===== config.mk =====
export PLATFORM = asap7
export DESIGN_NAME = regfile_bypass_multi_flat
export DESIGN_NICKNAME = d
export VERILOG_FILES = /design/src/rtl/regfile_bypass_multi_pkg.sv /design/src/rtl/regfile_bypass_multi_if.sv /design/src/rtl/regfile_bypass_multi_wr_stage.sv /design/src/rtl/regfile_bypass_multi.sv /design/src/flat_wrapper.sv
export SDC_FILE = /design/constraint.sdc
export NUM_CORES = 1
export LEC_CHECK = 0
export ABC_CLOCK_PERIOD_IN_PS = 400
export BUFFER_PORTS_ARGS = -buffer_cell BUFx2_ASAP7_75t_R
export CORE_MARGIN = 1
export CORE_UTILIZATION = 55
export CORNER = BC
export DETAILED_ROUTE_END_ITERATION = 6
export PLACE_DENSITY = 0.76
export SYNTH_ARGS = -nofsm -noshare
export SYNTH_HDL_FRONTEND = slang
export SYNTH_SLANG_ARGS = --single-unit

===== constraint.sdc =====
# times in ps, capacitances in fF
create_clock -name clk -period 400 [get_ports clk]
set_input_delay 20 -clock clk [delete_from_list [all_inputs] [get_ports clk]]
set_output_delay 20 -clock clk [all_outputs]
set_load 10 [all_outputs]

===== src/rtl/regfile_bypass_multi_pkg.sv =====
// Shared defaults, stage-entry type and select range helper for the bypassed register file.
// Latency: none (types and pure functions only).
// Backpressure: none; optional REGFILE_R0_ZERO_EN build macro is consumed by the files that import this.
package regfile_pkg;

    localparam int DATA_W_DEF   = 16;
    localparam int NUM_REGS_DEF = 8;
    localparam int NUM_RD_DEF   = 2;

    // Stage entries are sized for the largest legal configuration (64 registers,
    // 64-bit data); each instance only uses the low SEL_W / DATA_W bits.
    localparam int STAGE_SEL_MAX_W  = 6;
    localparam int STAGE_DATA_MAX_W = 64;

    typedef struct packed {
        logic                        valid;
        logic [STAGE_SEL_MAX_W-1:0]  sel;
        logic [STAGE_DATA_MAX_W-1:0] data;
    } stage_ent_t;

    // True when a register select addresses an existing register.
    function automatic logic sel_in_range(input logic [31:0] sel, input int unsigned nregs);
        return sel < nregs;
    endfunction

endpackage


===== src/rtl/regfile_bypass_multi_if.sv =====
// Read/write bundle between the decode/commit stages and the bypassed register file.
// Latency: reads are combinational; writes land in a stage entry one edge later.
// Backpressure: none, every write is accepted; optional REGFILE_R0_ZERO_EN affects only the slave.
interface regfile_bypass_multi_if #(
    parameter int DATA_W   = 16,
    parameter int NUM_REGS = 8,
    parameter int NUM_RD   = 2,
    parameter int SEL_W    = $clog2(NUM_REGS)
);
    logic [NUM_RD*SEL_W-1:0]  readRegSel;
    logic [NUM_RD*DATA_W-1:0] readData;
    logic                     wr0En;
    logic [SEL_W-1:0]         wr0Sel;
    logic [DATA_W-1:0]        wr0Data;
    logic                     wr1En;
    logic [SEL_W-1:0]         wr1Sel;
    logic [DATA_W-1:0]        wr1Data;
    logic                     err;
    logic                     errSticky;

    modport master (
        output readRegSel, wr0En, wr0Sel, wr0Data, wr1En, wr1Sel, wr1Data,
        input  readData, err, errSticky
    );

    modport slave (
        input  readRegSel, wr0En, wr0Sel, wr0Data, wr1En, wr1Sel, wr1Data,
        output readData, err, errSticky
    );
endinterface


===== src/rtl/regfile_bypass_multi_wr_stage.sv =====
// One write staging entry: captures an accepted write, presents it for commit the next cycle.
// Latency: 1 edge from write to valid entry; entry commits on the following edge.
// Backpressure: none; out-of-range, suppressed or (with REGFILE_R0_ZERO_EN) sel-0 writes are dropped.
module regfile_wr_stage
    import regfile_pkg::*;
#(
    parameter int DATA_W   = DATA_W_DEF,
    parameter int NUM_REGS = NUM_REGS_DEF,
    parameter int SEL_W    = $clog2(NUM_REGS)
) (
    input  logic              clk,
    input  logic              rst,
    input  logic              wr_en_i,
    input  logic [SEL_W-1:0]  wr_sel_i,
    input  logic [DATA_W-1:0] wr_data_i,
    input  logic              suppress_i,
    output stage_ent_t        ent_o,
    output logic              commit_o
);

    stage_ent_t ent_d;
    stage_ent_t ent_q;

    // Next entry: reloaded every cycle, valid only for a write that will really land.
    always_comb begin
        ent_d       = '0;
        ent_d.valid = wr_en_i & ~suppress_i & sel_in_range(32'(wr_sel_i), NUM_REGS);
`ifdef REGFILE_R0_ZERO_EN
        if (wr_sel_i == '0) begin
            ent_d.valid = 1'b0;
        end
`endif
        ent_d.sel   = STAGE_SEL_MAX_W'(wr_sel_i);
        ent_d.data  = STAGE_DATA_MAX_W'(wr_data_i);
    end

    // Entry register; reset discards anything not yet committed.
    always_ff @(posedge clk or posedge rst) begin
        if (rst) begin
            ent_q <= '0;
        end else begin
            ent_q <= ent_d;
        end
    end

    assign ent_o    = ent_q;
    assign commit_o = ent_q.valid;

endmodule


===== src/rtl/regfile_bypass_multi.sv =====
// Parametrised 2-write, NUM_RD-read register file with write staging and full forwarding.
// Latency: reads zero-cycle combinational; writes commit two edges after presentation, hidden by bypass.
// Backpressure: none; REGFILE_R0_ZERO_EN makes register 0 read as zero and ignore writes.
module regfile_bypass_multi
    import regfile_pkg::*;
#(
    parameter int DATA_W   = DATA_W_DEF,
    parameter int NUM_REGS = NUM_REGS_DEF,
    parameter int NUM_RD   = NUM_RD_DEF
) (
    input  logic                   clk,
    input  logic                   rst,
    regfile_bypass_multi_if.slave  bus
);

    localparam int SEL_W = $clog2(NUM_REGS);

    logic [NUM_RD*SEL_W-1:0]  rd_sel_all;
    logic [NUM_RD*DATA_W-1:0] rd_data;
    logic                     wr0_en;
    logic [SEL_W-1:0]         wr0_sel;
    logic [DATA_W-1:0]        wr0_data;
    logic                     wr1_en;
    logic [SEL_W-1:0]         wr1_sel;
    logic [DATA_W-1:0]        wr1_data;

    assign rd_sel_all = bus.readRegSel;
    assign wr0_en     = bus.wr0En;
    assign wr0_sel    = bus.wr0Sel;
    assign wr0_data   = bus.wr0Data;
    assign wr1_en     = bus.wr1En;
    assign wr1_sel    = bus.wr1Sel;
    assign wr1_data   = bus.wr1Data;

    logic [DATA_W-1:0] mem_q [NUM_REGS];
    stage_ent_t        st0;
    stage_ent_t        st1;
    logic              commit0;
    logic              commit1;
    logic              suppress0;
    logic              err_c;
    logic              err_sticky_d;
    logic              err_sticky_q;

    // Port 1 wins a same-cycle collision, so port 0's write never stages.
    assign suppress0 = wr0_en & wr1_en & (wr0_sel == wr1_sel);

    regfile_wr_stage #(.DATA_W(DATA_W), .NUM_REGS(NUM_REGS), .SEL_W(SEL_W)) u_stage0 (
        .clk        (clk),
        .rst        (rst),
        .wr_en_i    (wr0_en),
        .wr_sel_i   (wr0_sel),
        .wr_data_i  (wr0_data),
        .suppress_i (suppress0),
        .ent_o      (st0),
        .commit_o   (commit0)
    );

    regfile_wr_stage #(.DATA_W(DATA_W), .NUM_REGS(NUM_REGS), .SEL_W(SEL_W)) u_stage1 (
        .clk        (clk),
        .rst        (rst),
        .wr_en_i    (wr1_en),
        .wr_sel_i   (wr1_sel),
        .wr_data_i  (wr1_data),
        .suppress_i (1'b0),
        .ent_o      (st1),
        .commit_o   (commit1)
    );

    // Upper stage bits beyond SEL_W/DATA_W are always zero here.
    logic unused_stage;
    assign unused_stage = ^{st0, st1};

    // Array commit from the stage entries; the two entries never share a register.
    always_ff @(posedge clk or posedge rst) begin
        if (rst) begin
            for (int i = 0; i < NUM_REGS; i++) begin
                mem_q[i] <= '0;
            end
        end else begin
            for (int i = 0; i < NUM_REGS; i++) begin
                if (commit1 && st1.sel == STAGE_SEL_MAX_W'(i)) begin
                    mem_q[i] <= st1.data[DATA_W-1:0];
                end else if (commit0 && st0.sel == STAGE_SEL_MAX_W'(i)) begin
                    mem_q[i] <= st0.data[DATA_W-1:0];
                end
            end
        end
    end

    // Newest-first lookup: current wr1, current wr0, stage1, stage0, array.
    function automatic logic [DATA_W-1:0] fwd_read(input logic [SEL_W-1:0] rs);
        logic [DATA_W-1:0] v;
        v = '0;
        if (!sel_in_range(32'(rs), NUM_REGS)) begin
            v = '0;
        end else if (wr1_en && wr1_sel == rs) begin
            v = wr1_data;
        end else if (wr0_en && wr0_sel == rs) begin
            v = wr0_data;
        end else if (st1.valid && st1.sel == STAGE_SEL_MAX_W'(rs)) begin
            v = st1.data[DATA_W-1:0];
        end else if (st0.valid && st0.sel == STAGE_SEL_MAX_W'(rs)) begin
            v = st0.data[DATA_W-1:0];
        end else begin
            for (int i = 0; i < NUM_REGS; i++) begin
                if (rs == SEL_W'(i)) begin
                    v = mem_q[i];
                end
            end
        end
`ifdef REGFILE_R0_ZERO_EN
        if (rs == '0) begin
            v = '0;
        end
`endif
        return v;
    endfunction

    // Read ports; held at zero while reset is asserted so in-flight writes cannot leak.
    always_comb begin
        rd_data = '0;
        for (int k = 0; k < NUM_RD; k++) begin
            rd_data[k*DATA_W +: DATA_W] = rst ? '0 : fwd_read(rd_sel_all[k*SEL_W +: SEL_W]);
        end
    end

    assign bus.readData = rd_data;

    // Illegal-access detect: out-of-range reads or enabled writes, plus unknown controls in simulation.
    always_comb begin
        err_c = 1'b0;
        for (int k = 0; k < NUM_RD; k++) begin
            if (!sel_in_range(32'(rd_sel_all[k*SEL_W +: SEL_W]), NUM_REGS)) begin
                err_c = 1'b1;
            end
        end
        if (wr0_en && !sel_in_range(32'(wr0_sel), NUM_REGS)) begin
            err_c = 1'b1;
        end
        if (wr1_en && !sel_in_range(32'(wr1_sel), NUM_REGS)) begin
            err_c = 1'b1;
        end
`ifndef SYNTHESIS
        if ($isunknown({rd_sel_all, wr0_en, wr0_sel, wr1_en, wr1_sel})) begin
            err_c = 1'b1;
        end
`endif
    end

    assign err_sticky_d = err_sticky_q | err_c;

    // Sticky error flag, cleared only by reset.
    always_ff @(posedge clk or posedge rst) begin
        if (rst) begin
            err_sticky_q <= 1'b0;
        end else begin
            err_sticky_q <= err_sticky_d;
        end
    end

    assign bus.err       = err_c;
    assign bus.errSticky = err_sticky_q;

endmodule


===== src/flat_wrapper.sv =====
// flat-port wrapper written by rule: the top's interface ports become plain ports
module regfile_bypass_multi_flat import regfile_pkg::*;
#(
    parameter int DATA_W   = DATA_W_DEF,
    parameter int NUM_REGS = NUM_REGS_DEF,
    parameter int NUM_RD   = NUM_RD_DEF
)
  (clk, rst, bus_readRegSel, bus_wr0En, bus_wr0Sel, bus_wr0Data, bus_wr1En, bus_wr1Sel, bus_wr1Data, bus_readData, bus_err, bus_errSticky);
  regfile_bypass_multi_if #(.DATA_W(DATA_W), .NUM_REGS(NUM_REGS), .NUM_RD(NUM_RD)) bus_i ();
  input  logic clk;
  input  logic rst;
  input wire logic [$bits(bus_i.readRegSel)-1:0] bus_readRegSel;
  input wire logic [$bits(bus_i.wr0En)-1:0] bus_wr0En;
  input wire logic [$bits(bus_i.wr0Sel)-1:0] bus_wr0Sel;
  input wire logic [$bits(bus_i.wr0Data)-1:0] bus_wr0Data;
  input wire logic [$bits(bus_i.wr1En)-1:0] bus_wr1En;
  input wire logic [$bits(bus_i.wr1Sel)-1:0] bus_wr1Sel;
  input wire logic [$bits(bus_i.wr1Data)-1:0] bus_wr1Data;
  output wire logic [$bits(bus_i.readData)-1:0] bus_readData;
  output wire logic [$bits(bus_i.err)-1:0] bus_err;
  output wire logic [$bits(bus_i.errSticky)-1:0] bus_errSticky;
  assign bus_i.readRegSel = bus_readRegSel;
  assign bus_i.wr0En = bus_wr0En;
  assign bus_i.wr0Sel = bus_wr0Sel;
  assign bus_i.wr0Data = bus_wr0Data;
  assign bus_i.wr1En = bus_wr1En;
  assign bus_i.wr1Sel = bus_wr1Sel;
  assign bus_i.wr1Data = bus_wr1Data;
  assign bus_readData = bus_i.readData;
  assign bus_err = bus_i.err;
  assign bus_errSticky = bus_i.errSticky;
  regfile_bypass_multi #(.DATA_W(DATA_W), .NUM_REGS(NUM_REGS), .NUM_RD(NUM_RD)) u_core (.clk(clk), .rst(rst), .bus(bus_i));
endmodule

# Yosys cells after proc, flatten, opt, wreduce, memory -nomap -nowiden
# Cells that the tools add are included.
[op_classes] eq_ne=37 n_reduce_logical=36 muxes=42 n_bitwise=4
[ops] op="$mux 16" n=42
[ops] op="$eq 3x3->1 const B" n=16
[ops] op="$eq 3x3->1" n=9
[ops] op="$eq 3x2->1 const B" n=8
[ops] op="$logic_and 1x1->1" n=24
[ops] op="$reduce_bool 2->1" n=8
[ops] op="$eq 3x1->1 const B" n=4
[ops] op="$logic_not 6->1" n=2
[ops] op="$logic_not 3->1" n=2
[ops] op="$and 1x1->1" n=3
[ops] op="$not 1->1" n=1
[word_totals] out_inout_bits=34 register_bits=168 word_cells=133 in_bits=48

# Longest topological paths before layout
# Gate-level depths: netlist of run 1.
[depth] word_depth=14 ltp_mapped=9 depth_no_buf=6

# Hierarchy
# From an unflattened synthesis of run 1, not the netlist that was laid out.
[hier_totals] cells_unflattened=1562 hier_area_um2=191.814
[modules_own_cells] module="regfile_bypass_multi" cells_per_inst=1368 area_each_um2=166.649 instances=1
[modules_own_cells] module="regfile_wr_stage" cells_per_inst=97 area_each_um2=12.583 instances=2

# Least setup slack after synthesis of run 1
# OpenSTA, ideal clock, no wires.
[synth_path] path_kind="in2out" start="in rst" end="out bus_readData[11]" path_stages=4 path_buffers=1 setup_slack_ps=85.2 t_required_ps=380.0 arrival_ps=294.8 cell_sequence="INVx1 > BUFx2 > AO32x1 > AO21x2"
[synth_between] elab_chain_cells=1
[synth_lines] element="start, declared" line="flat_wrapper.sv:11" rtl="input logic rst;"
[synth_lines] element="$mux 16" line="regfile_bypass_multi.sv:124" rtl="rd_data[k*DATA_W +: DATA_W] = rst ? '0 : fwd_read(rd_sel_all[k*SEL_W +: SEL_W]);"
[synth_lines] element="end, declared" line="flat_wrapper.sv:19" rtl="output wire logic [$bits(bus_i.readData)-1:0] bus_readData;"
# No other way between the ends.

# Worst setup path in the final report of run 1
[layout_path] start="reg u_core.u_stage1.ent_q, in the netlist u_core.u_stage1.ent_o[65]" end="out bus_readData[23]"
[layout_between] elab_chain_cells=6
[layout_lines] element="start, declared" line="regfile_bypass_multi_wr_stage.sv:22" rtl="stage_ent_t ent_q;"
[layout_lines] element="start signal, assigned" line="regfile_bypass_multi_wr_stage.sv:42" rtl="ent_q <= ent_d;"
[layout_lines] element="$eq 3x3->1" line="regfile_bypass_multi.sv:101" rtl="end else if (st1.valid && st1.sel == STAGE_SEL_MAX_W'(rs)) begin"
[layout_lines] element="$logic_and 1x1->1" line="regfile_bypass_multi.sv:101"
[layout_lines] element="$mux 16" line="regfile_bypass_multi.sv:101"
[layout_lines] element="$mux 16" line="regfile_bypass_multi.sv:99" rtl="end else if (wr0_en && wr0_sel == rs) begin"
[layout_lines] element="$mux 16" line="regfile_bypass_multi.sv:97" rtl="end else if (wr1_en && wr1_sel == rs) begin"
[layout_lines] element="$mux 16" line="regfile_bypass_multi.sv:124"
# No other way between the ends.

==> results of run 1 <==
-- critical path, delay by kind of cell, from the launching register on --
family,cells,cell delay (ps)
flops,1,73
simple gates,3,101
buf+inv,1,29
compound gates,2,42
xor+xnor,1,37
-- metrics by stage --
stage,total power [mW],hold slack (ps),setup WS (ps),instance area [sq um]
after floorplan,1.45,10.0,85.2,192
after global placement,1.55,21.9,104,191
after detailed placement,1.56,22.0,100,191
after CTS,2.20,0.0749,29.9,210
after global routing,2.26,0.948,17.4,210
final,2.22,2.64,22.6,210
-- final timing paths --
| path | startpoint | end | cells after the start |
|---|---|---|---|
| min | bus_wr0Data[8] | u_core.u_stage0.ent_o[8] | 5 |
| max in group asynchronous | rst | u_core.mem_q[100] | 5 |
| min reg2reg | u_core.mem_q[113] | u_core.mem_q[113] | 3 |
| min in group asynchronous | rst | u_core.u_stage0.ent_o[10] | 4 |
| max reg2reg | u_core.u_stage1.ent_o[64] | u_core.mem_q[41] | 7 |
| max | u_core.u_stage1.ent_o[65] | bus_readData[23] | 7 |
-- cells by family after synthesis --
group,after synthesis
AO/OA/AOI/OAI,549
AND/OR/NAND/NOR,416
buffers and inverters,218
flip-flops,168
XOR/XNOR,27
other,2
-- layer usage --
layer / share of wire / vias to the layer above / GRT usage
M1: - / 5313 / -
M5: 0.037 / 2 / 0.0436
M4: 0.17 / 173 / 0.0560
M7: 0 / - / 0
M6: 0 / 0 / 0
M3: 0.49 / 1855 / 0.337
M2: 0.30 / 8586 / 0.365
-- synth_stat cells, types with 2 or more instances --
library cell	number	share of area
OAI22x1_ASAP7_75t_R	16	0.013
AND4x2_ASAP7_75t_R	3	0.0019
OA211x2_ASAP7_75t_R	27	0.017
XNOR2x2_ASAP7_75t_R	9	0.0078
AO221x1_ASAP7_75t_R	20	0.016
XOR2x2_ASAP7_75t_R	11	0.0095
BUFx4f_ASAP7_75t_R	8	0.0050
OR2x2_ASAP7_75t_R	7	0.0033
AO32x1_ASAP7_75t_R	33	0.021
DFFASRHQNx1_ASAP7_75t_R	168	0.34
BUFx6f_ASAP7_75t_R	10	0.0079
OA21x2_ASAP7_75t_R	7	0.0039
OA22x2_ASAP7_75t_R	21	0.017
INVx2_ASAP7_75t_R	6	0.0019
OAI21x1_ASAP7_75t_R	6	0.0038
AOI21x1_ASAP7_75t_R	97	0.061
OR4x1_ASAP7_75t_R	9	0.0050
NOR2x2_ASAP7_75t_R	3	0.0024
XNOR2x1_ASAP7_75t_R	6	0.0057
AO21x2_ASAP7_75t_R	20	0.011
AND2x2_ASAP7_75t_R	208	0.098
AND3x1_ASAP7_75t_R	25	0.012
AO21x1_ASAP7_75t_R	217	0.10
INVx1_ASAP7_75t_R	65	0.015
AO222x2_ASAP7_75t_R	2	0.0019
NOR2x1_ASAP7_75t_R	108	0.051
NAND2x1_ASAP7_75t_R	26	0.012
BUFx3_ASAP7_75t_R	42	0.020
BUFx2_ASAP7_75t_R	86	0.034
AND4x1_ASAP7_75t_R	4	0.0022
OA222x2_ASAP7_75t_R	20	0.019
OA33x2_ASAP7_75t_R	2	0.0016
AOI221x1_ASAP7_75t_R	14	0.015
AOI211x1_ASAP7_75t_R	46	0.044
OR3x1_ASAP7_75t_R	20	0.0095
-- registers in the layout, indices dropped and copies added, names as in the netlist --
| name | cells |
|---|---|
| u_core.u_stage1.ent_o | 19 |
| u_core.u_stage0.ent_o | 19 |
| u_core.u_stage0.commit_o | 1 |
| u_core.u_stage1.commit_o | 1 |
| u_core.mem_q | 128 |
-- layout make-up --
cell class,count,area (sq um)
timing repair buffer,268,19.8
tie,170,7.44
sequential,168,63.7
tap,134,3.91
clock inverter,7,0.831
clock buffer,25,4.94
inverter,72,3.30
multi-input combinational,992,106
fill,1606,122
-- power groups by stage --
stage	combinational, mW	sequential [mW]	clock (mW)
detailed placement	0.718	0.840	0
global route	0.792	0.842	0.626
finish	0.770	0.839	0.611
CTS	0.755	0.832	0.608
global placement	0.709	0.842	0
floorplan	0.665	0.789	0
-- repair_timing --
item                                   in CTS  in global routing
hold buffers                              173                  0
resized for setup                           0                  0
endpoints found under the hold margin      75                  0
==> results list, run 1 <==
- The flow ran to the end, and the final reports show no timing, DRC or antenna violations.
- For this configuration, the core starts out at a cell density of 0.559.
- For this run, the number of standard cells in the final layout without fillers is 1836.
* Leading register cell type out of synthesis: DFFASRHQNx1_ASAP7_75t_R
* Setup slack of the most critical reg-to-reg path: 87 ps
- After synthesis, the share of flip-flops with an asynchronous set or reset is 1.00.
* Share of synthesized area occupied by flip-flops and latches: 0.344
- Summed over all layers, the global routing overflow is 0.
- For this run, the slowest stage of the critical path takes 73 ps.
- YS warnings: 1
* Sequential Power Share: 0.378
- The min-delay analysis places its worst path in the category in -> reg.
- The synthesized design contains 168 register bits.
* Total length of routed wires: 5.64 mm
* Number of global-route vias before repair: 13543
- Setup repair after global routing missed its margin: false
- The tool flagged a number of max-cap violations equal to 0.
* Internal power: 1.41 mW
* Total die area: 414 sq um
- CTS tree: built
- HPWL after detailed placement: 3.63 mm
* Die Ht: 20.3 microns
- Share of total power consumed by net switching: 0.364
- For this block, wires on M2 add up to 1.69 mm.
- Clock tree synthesis found a total of 168 sinks.
- Clock skew on the completed layout was measured at 5.29 ps.
- A synthesized cell averages 0.134 sq um.
- Most frequent standard cell in the layout excluding fill and tap cells: BUFx2_ASAP7_75t_R
* Number of buffers added for setup after CTS: 0
- Derived from the worst setup path, the maximum achievable clock frequency is 2.65 GHz.
- Commonest cells after routing, fill and taps aside: BUFx2_ASAP7_75t_R, AO21x1_ASAP7_75t_R, AND2x2_ASAP7_75t_R
- In this run the power density over the cells is 10600 nW/um^2.
- The first global-routing pass estimated 8.20 mm of wire.
- Post-synthesis simple-gate area fraction: 0.200
* DRC marker count from the first detailed-route iteration: 531
* Vias post-DR: 15929
- Summed over all cells, the static leakage comes to 107 nW.
- Headroom to the max-slew limit came out at 0.124.
- The analysis attributes to net switching a power of 0.808 mW.
* Fraction of power consumed by the clock network: 0.275
- Worst-margin pin slew: 280 ps
* Gate count of the mapped netlist: 1380
* Gp weighted congestion: 0.611
- Along the worst path, the maximum fanout reaches 17.
* Final Util: 0.633
* Pin count of the biggest net entering global routing: 105
* Max Buffers Root-to-Sink: 2
* Share of the synthesized netlist area taken by xor and xnor gates: 0.0240
- The final count of hold timing violations was 0.
- Total Negative Setup Slacks: 0 ps
- # H-tree levels: 4
* Final antenna diode count: 0
- Final number of setup-violating endpoints: 0
- In this run the count of I/O pins placed on the die edge is 82.
- Number of CTS-inserted buffers: 17
- Wire length on M4: 956 microns
* Time the final worst path needs with I/O delays and setup: 377 ps
* Number of cell rows: 67
- After detailed routing, the average wire length per cell comes to 3.07 microns.
- The area growth from synthesis to layout is 13.3%.
- Sequence of cells on the critical path: XOR2x2 > AND4x2 > OR2x2 > NOR2x1 > AO222x2 > OAI21x1 > BUFx2
- STA classifies the critical path startpoint as a flip-flop.
* Combinational family with the most area after synthesis: compound AO/OA/AOI/OAI gates
- First-pass detailed-route iteration total: 4
* Area of the mapped netlist: 185 sq um
- The floorplan step defined a core boundary enclosing 331 sq um.
- Synthesized-area fraction occupied by adder cells: 0
- Share of layout cells above drive strength 1: 0.382
- STA classifies the critical path endpoint as an output port.
* Comb pwr share: 0.347
* Port Buffers: 79
- For this run, the total global-route usage over all layers was measured as 0.164.
- The critical path is of the reg -> out type.
- The clock reaches the later pin of the worst-skew pair after 66 ps.
- Post-DRT Antenna Nets: 0
- Worst endpoint data arrival time: 357 ps
- Number of nets in the layout: 1737
- The compound-cell area share of the yosys netlist was 0.347.
- Root Driver: BUFx4_ASAP7_75t_R
* Residual DRC: 0
* Avg Vias per Cell: 8.68
* Worst Path Required: 380 ps
- IR analysis of the VDD net gives a maximum drop of 4.02 mV.
* Number of slew-limit violations in the final report: 0
- The number of placed instances, taps included, is 1631.
- Clock-pin slew was measured on the worst setup and hold paths at 18 ps.
- After synthesis, the netlist uses 43 different library cells.
* Standard cell with the maximum stage delay on the critical path: DFFASRHQNx1_ASAP7_75t_R
* Width of the die: 20.3 microns
* Amount of wire on M3 after detailed routing: 2.79 mm
- Final worst-path cycle share: 0.944
No activity file was read; power rests on OpenSTA's default activity.
==> inputs of run 2 (changes only) <==
--- a/config.mk
+++ b/config.mk
@@ -8,10 +8,11 @@
 export ABC_CLOCK_PERIOD_IN_PS = 400
 export BUFFER_PORTS_ARGS = -buffer_cell BUFx2_ASAP7_75t_R
 export CORE_MARGIN = 1
-export CORE_UTILIZATION = 55
+export CORE_UTILIZATION = 40
 export CORNER = BC
 export DETAILED_ROUTE_END_ITERATION = 6
-export PLACE_DENSITY = 0.76
+export PLACE_DENSITY = 0.59
+export SETUP_SLACK_MARGIN = 40.0
 export SYNTH_ARGS = -nofsm -noshare
 export SYNTH_HDL_FRONTEND = slang
 export SYNTH_SLANG_ARGS = --single-unit
==> results list, run 2 (synthesis gave the netlist of run 1 again) <==
- Run status: completed
- Highest achievable clock rate: 2.85 GHz
- The number of global-route vias before repair was 13254.
- In the routed design, unresolved DRC markers number 0.
* VDD IR-drop max: 4.40 mV
- In the finished design, the share of the clock period the worst path needs comes to 0.879.
- Of the cells placed in the final design, the portion with a size suffix greater than 1 is 0.381.
- The worst hold path terminates at u_core.u_stage0.ent_o[13].
- During placement, the flow inserted port buffers numbering 79.
- Data on the critical path arrives at its endpoint at 331 ps.
* Endpoint class of the critical path: output port
- Subtracting the final worst setup slack from the clock period gives 351 ps.
* Number of flip-flops under the largest register name: 128
- Total Negative Setup Slacks: 0 ps
- Standby leakage power: 108 nW
* Worst min path class: in -> reg
- Final number of setup-violating endpoints: 0
- The final count of pins violating max slew is 0.
* Reg clk slew, reported paths: 12 ps
- The floorplan step defined a die boundary enclosing 553 sq um.
- Post-DRT Antenna Nets: 0
- DRC marker count from the first detailed-route iteration: 481
* CTS tree: built
- Die Ht: 23.5 microns
* Root Driver: BUFx8_ASAP7_75t_R
* Worst Path Required: 380 ps
- Along the worst hold path, the cell count comes to 5.
- Layout overhead on the synthesized area: 14.3%
* Clock Skew: 5.75 ps
* Pin count of the biggest net entering global routing: 93
- Worst reg2reg endpoint: u_core.mem_q[64]
- Total number of clock tree sinks: 168
- The clock reaches the later pin of the worst-skew pair after 64 ps.
- The floorplan has 79 rows.
- Total power: 2.37 mW
* Final Util: 0.462
- Width of the die: 23.5 microns
- Routability-driven placement finished with a final weighted congestion of 0.607.
* Most frequent standard cell in the layout excluding fill and tap cells: BUFx2_ASAP7_75t_R
* Worst Hold Launch: bus_wr0Data[13]
- Vias post-DR: 15290
- Detailed routing placed a total of 2.95 mm of wire on M3.
- Commonest cells after routing, fill and taps aside: BUFx2_ASAP7_75t_R, AO21x1_ASAP7_75t_R, AND2x2_ASAP7_75t_R
- The first global-routing pass estimated 8.29 mm of wire.
* Total of fill cells in the finished design: 2247
- GRT Overall Usage: 0.123
* # H-tree levels: 4
* Setup slack of the most critical reg-to-reg path: 107 ps
* HPWL after detailed placement: 3.75 mm
* Final antenna diode count: 0
- The core region is 457 sq um.
* Non-filler instance count after layout: 1855
- The clock passes through at most 2 buffers.
- Max-capacitance violation count: 0
- Number of nets in the layout: 1732
* Crit Path Class: reg -> out
- In the final routing, the length of wire on M2 measures 2.03 mm.
* Wire per inst: 3.09 microns
- After detailed routing, the number of vias per cell comes to 8.24.
* First-pass detailed-route iteration total: 4
- Counting cells, the worst reg-to-reg path comes to 6.
- Critical Path Source Type: flip-flop
- Pwr dens: 11200 nW/um^2
- Ranked by flip-flop count, first place goes to u_core.mem_q.
- Along the worst path, the maximum fanout reaches 17.
* Worst reg2reg startpoint: u_core.u_stage1.commit_o
- DP Worst Slack: 93.7 ps
- For the pin with the worst max-slew slack, the measured transition is 213 ps.
- Setup repair after global routing missed its margin: false
- Headroom to the max-slew limit came out at 0.335.
- Total length of routed wires: 5.72 mm
- Pin placement for this block handled 82 I/O pins.
* Wire length on M4: 552 microns
- Placed Instances: 1656
- The worst path meets setup with 48.5 ps of slack.
* Effective utilization at floorplan: 0.405
- The final count of hold timing violations came to 0.
- Number of CTS-inserted buffers: 17
* Post-placement cell area: 192 sq um
- With fillers left out, the area of the finished cells amounts to 211 sq um.
- Final hold analysis gives a worst-case slack of 3.60 ps.
- The total overflow left after global routing is 0.
## run 2: cell count changes in the layout (fill, tap and decap cells not counted), sizes merged
| cell | previous run | this run |
|---|---|---|
| BUF | 293 | 287 |
| CKINVDC | 1 | 0 |
| INV | 78 | 80 |
## run 2: power by group
| group | switching (mW) | internal (mW) |
|---|---|---|
| sequential | 0.153 | 0.678 |
| clock | 0.295 | 0.475 |
| combinational | 0.388 | 0.382 |
| total | 0.835 | 1.53 |
## run 2: layer usage
layer | vias up | GRT usage | share of wire
M2 | 8688 | 0.276 | 0.35
M3 | 1152 | 0.263 | 0.52
M1 | 5305 | - | -
M6 | 0 | 0 | 0.00070
M7 | - | 0 | 0
M5 | 6 | 0.0357 | 0.034
M4 | 139 | 0.0257 | 0.096
## run 2: what timing repair did
item                                    CTS  global route
endpoints found under the hold margin    55             0
endpoints found under the setup margin    6             3
hold buffers                            161             0
resized for setup                         0             0
setup buffers                             3             3
## run 2: worst max-delay path by stage
stage	startpoint	end	cells past startpoint	slack, ps
floorplan	rst	bus_readData[11]	4	85
global placement	u_core.u_stage1.ent_o[65]	bus_readData[23]	7	97
detailed placement	u_core.u_stage1.ent_o[65]	bus_readData[23]	7	94
CTS	u_core.u_stage1.ent_o[66]	bus_readData[23]	7	43
global route	u_core.u_stage1.commit_o	bus_readData[23]	7	41
finish	u_core.u_stage1.commit_o	bus_readData[23]	7	49
## run 2: area by class of cell
type | count | area (sq um) | area share
multi-input cells | 992 | 106 | 0.500
flip-flops and latches | 168 | 63.7 | 0.301
repair buffers | 263 | 19.6 | 0.0925
tie cells | 170 | 7.44 | 0.0352
clock buffers | 24 | 6.50 | 0.0308
well taps | 158 | 4.61 | 0.0218
inverters | 72 | 3.30 | 0.0156
clock inverters | 8 | 0.700 | 0.00331
## run 2: worst max-delay path: stages, from the launching register on
cell and delay [ps]:
DFFASRHQNx1_ASAP7_75t_R 63, INVx2_ASAP7_75t_R 18, AND4x2_ASAP7_75t_R 46, OR2x2_ASAP7_75t_R 42, NOR2x1_ASAP7_75t_R 16, AO222x2_ASAP7_75t_R 35
OAI21x1_ASAP7_75t_R 10, BUFx2_ASAP7_75t_R 29
==> inputs of run 3 (changes only) <==
--- a/config.mk
+++ b/config.mk
@@ -5,7 +5,7 @@
 export SDC_FILE = /design/constraint.sdc
 export NUM_CORES = 1
 export LEC_CHECK = 0
-export ABC_CLOCK_PERIOD_IN_PS = 400
+export ABC_CLOCK_PERIOD_IN_PS = 390
 export BUFFER_PORTS_ARGS = -buffer_cell BUFx2_ASAP7_75t_R
 export CORE_MARGIN = 1
 export CORE_UTILIZATION = 40
@@ -13,6 +13,7 @@
 export DETAILED_ROUTE_END_ITERATION = 6
 export PLACE_DENSITY = 0.59
 export SETUP_SLACK_MARGIN = 40.0
+export SLEW_MARGIN = 20
 export SYNTH_ARGS = -nofsm -noshare
 export SYNTH_HDL_FRONTEND = slang
 export SYNTH_SLANG_ARGS = --single-unit
==> constraint.sdc (replaced) <==
# times in ps, capacitances in fF
create_clock -name clk -period 390 [get_ports clk]
set_input_delay 19.5 -clock clk [delete_from_list [all_inputs] [get_ports clk]]
set_output_delay 19.5 -clock clk [all_outputs]
set_load 10 [all_outputs]
==> results list, run 3 (synthesis gave the netlist of run 1 again) <==
- Sequential Power Share: 0.350
- Measured in cells, the most critical reg-to-reg path has a length of 7.
* Boundary Pins: 82
- Wire length of the first global-routing pass: 8.20 mm
- Of the total power, the share spent switching nets is 0.346.
- After detailed placement, the design holds a cell count of 1660.
* M4 track demand over resource in global routing: 0.0250
* Worst Path Max Fanout: 16
* M3 layer usage reported by global route: 0.261
- Run status: completed
- The filler cells instantiated in the layout total 2339.
* Worst min path class: in -> reg
- Of the cells placed in the final design, the portion with a size suffix greater than 1 is 0.382.
* Wire length on M4: 552 microns
- Final worst-path cycle share: 0.871
- Width of the die: 23.5 microns
* Layout overhead on the synthesized area: 14.5%
- Wire per inst: 3.03 microns
- Multi-input logic area: 106 sq um
- For this configuration, the core starts out at a cell density of 0.405.
* Reg clk slew, reported paths: 11 ps
- Final number of setup-violating endpoints: 0
- Total Negative Setup Slacks: 0 ps
- The number of antenna diodes in the final layout is 0.
* Total die area: 553 sq um
- At the end of the flow, the number of nets in the layout was 1737.
* Number of cell rows: 79
- Internal power: 1.58 mW
- Total length of routed wires: 5.63 mm
- Critical path launch point: u_core.u_stage0.ent_o[65]
* Standby leakage power: 109 nW
- VDD sags by at most 4.82 mV.
- Net switching power: 0.837 mW
* Port Buffers: 79
* Worst reg2reg startpoint: u_core.u_stage1.ent_o[66]
* Comb pwr share: 0.327
- Setup repair after global routing left no endpoint under its margin.
- The count of nets left with antenna violations once routing finished came out at 0.
* Number of CTS-inserted buffers: 17
* Pin count of the biggest net entering global routing: 75
- The register with the most flip-flops in the layout has 128 of them.
* Time the final worst path needs with I/O delays and setup: 340 ps
* Crit Path Class: reg -> out
- Data arrives at the worst endpoint at 320 ps.
- Overall overflow remaining after global route: 0
- Amount of wire on M3 after detailed routing: 2.92 mm
- Across the run, the number of max-cap violations was 0.
* Worst reg2reg endpoint: u_core.mem_q[52]
* HPWL after detailed placement: 3.79 mm
- Setup slack of the most critical reg-to-reg path: 91 ps
- Hold Violations, Final: 0
- Area taken by flip-flops and latches: 63.7 sq um
- Number of global-route vias before repair: 13590
- Of the total power, the clock network draws 0.323.
- Global routing usage on M2: 0.266
- The worst setup path is launched from a flip-flop.
- For this run, design rule violations remaining after detail routing come to 0.
- In this run the standard cell core region covers 457 sq um.
- CTS tree: built
- Number of slew-limit violations in the final report: 0
* Register with the most flip-flops: u_core.mem_q
- First-pass detailed-route iteration total: 4
* Max Buffers Root-to-Sink: 2
* Clock Skew: 5.28 ps
* Worst-margin pin slew: 166 ps
* Avg Vias per Cell: 8.15
* Pwr dens: 11400 nW/um^2
- Busiest metal layer after global routing: M2
* DRC marker count from the first detailed-route iteration: 329
- Following the worst setup path forward leads to its endpoint at bus_readData[4].
- Clock tree synthesis selected as its root buffer the cell BUFx8_ASAP7_75t_R.
* Non-filler instance count after layout: 1860
- The H-tree was split into 4 levels.
- The worst setup path is captured at an output port.
* Commonest cells after routing, fill and taps aside: BUFx2_ASAP7_75t_R, AO21x1_ASAP7_75t_R, AND2x2_ASAP7_75t_R
- Remaining max-slew budget at the tightest pin: 0.483
- Insertion delay of the later-clocked pin in the worst-skew pair: 62 ps
- Gp weighted congestion: 0.605
- Worst Path Required: 371 ps
* Highest achievable clock rate: 2.94 GHz
- Most frequent standard cell in the layout excluding fill and tap cells: BUFx2_ASAP7_75t_R
* Vias post-DR: 15156
- The die is 23.5 microns tall.
- GRT Overall Usage: 0.121
* Total number of clock tree sinks: 168
- Detailed-routing wirelength on M2: 1.95 mm
-- run 3: worst min-delay path by stage --
stage | startpoint | end | cells past startpoint
final | bus_wr0Data[2] | u_core.u_stage0.ent_o[2] | 5
after global routing | bus_wr0Data[2] | u_core.u_stage0.ent_o[2] | 5
after CTS | bus_wr1Data[15] | u_core.u_stage1.ent_o[15] | 5
after detailed placement | bus_wr0Data[15] | u_core.u_stage0.ent_o[15] | 1
after global placement | bus_wr0Data[15] | u_core.u_stage0.ent_o[15] | 1
after floorplan | bus_wr0Data[0] | u_core.u_stage0.ent_o[0] | 0
-- run 3: critical path, cell delays in order (launching register included) --
cell and delay, ps:
DFFASRHQNx1_ASAP7_75t_R 63, XNOR2x1_ASAP7_75t_R 23, OR4x1_ASAP7_75t_R 36, OA21x2_ASAP7_75t_R 28, OA211x2_ASAP7_75t_R 39, AOI221x1_ASAP7_75t_R 15
AO21x2_ASAP7_75t_R 20, BUFx2_ASAP7_75t_R 26
-- run 3: power by group through the flow --
stage          clock [mW]  combinational [mW]  sequential [mW]
2_1_floorplan           0               0.682            0.809
3_3_place_gp            0               0.739            0.857
3_5_place_dp            0               0.743            0.857
4_1_cts             0.788               0.783            0.847
5_1_grt             0.810               0.816            0.856
6_report            0.783               0.791            0.848
-- run 3: layout make-up --
class | count | share of cell area
multi-input cells | 992 | 0.499
flip-flops and latches | 168 | 0.301
repair buffers | 268 | 0.0942
tie cells | 170 | 0.0351
clock buffers | 27 | 0.0322
well taps | 158 | 0.0217
inverters | 72 | 0.0156
clock inverters | 5 | 0.00179
-- run 3: repair_timing --
item,CTS,global route
hold buffers,164,0
setup buffers,3,1
gates resized for setup,1,0
hold endpoints to repair,64,0
setup endpoints to repair,24,2
pin swaps,1,0
-- run 3: metal layers --
| layer | part of all wire | up-vias |
|---|---|---|
| M2 | 0.35 | 8589 |
| M4 | 0.098 | 141 |
| M3 | 0.52 | 1105 |
| M5 | 0.035 | 4 |
| M1 | - | 5313 |
| M6 | 0.00071 | 4 |
| M7 | 0.00018 | - |
-- run 3: metrics by stage --
step	power [mW]	area, sq um	util	worst slack, ps	hold slack [ps]
6_report	2.42	212	0.463	50.3	6.35
3_5_place_dp	1.60	192	0.420	85.2	21.5
5_1_grt	2.48	212	0.463	41.1	3.19
4_1_cts	2.42	212	0.463	42.3	0.409
3_3_place_gp	1.60	192	0.420	88.8	21.4
2_1_floorplan	1.49	192	-	76.2	9.53
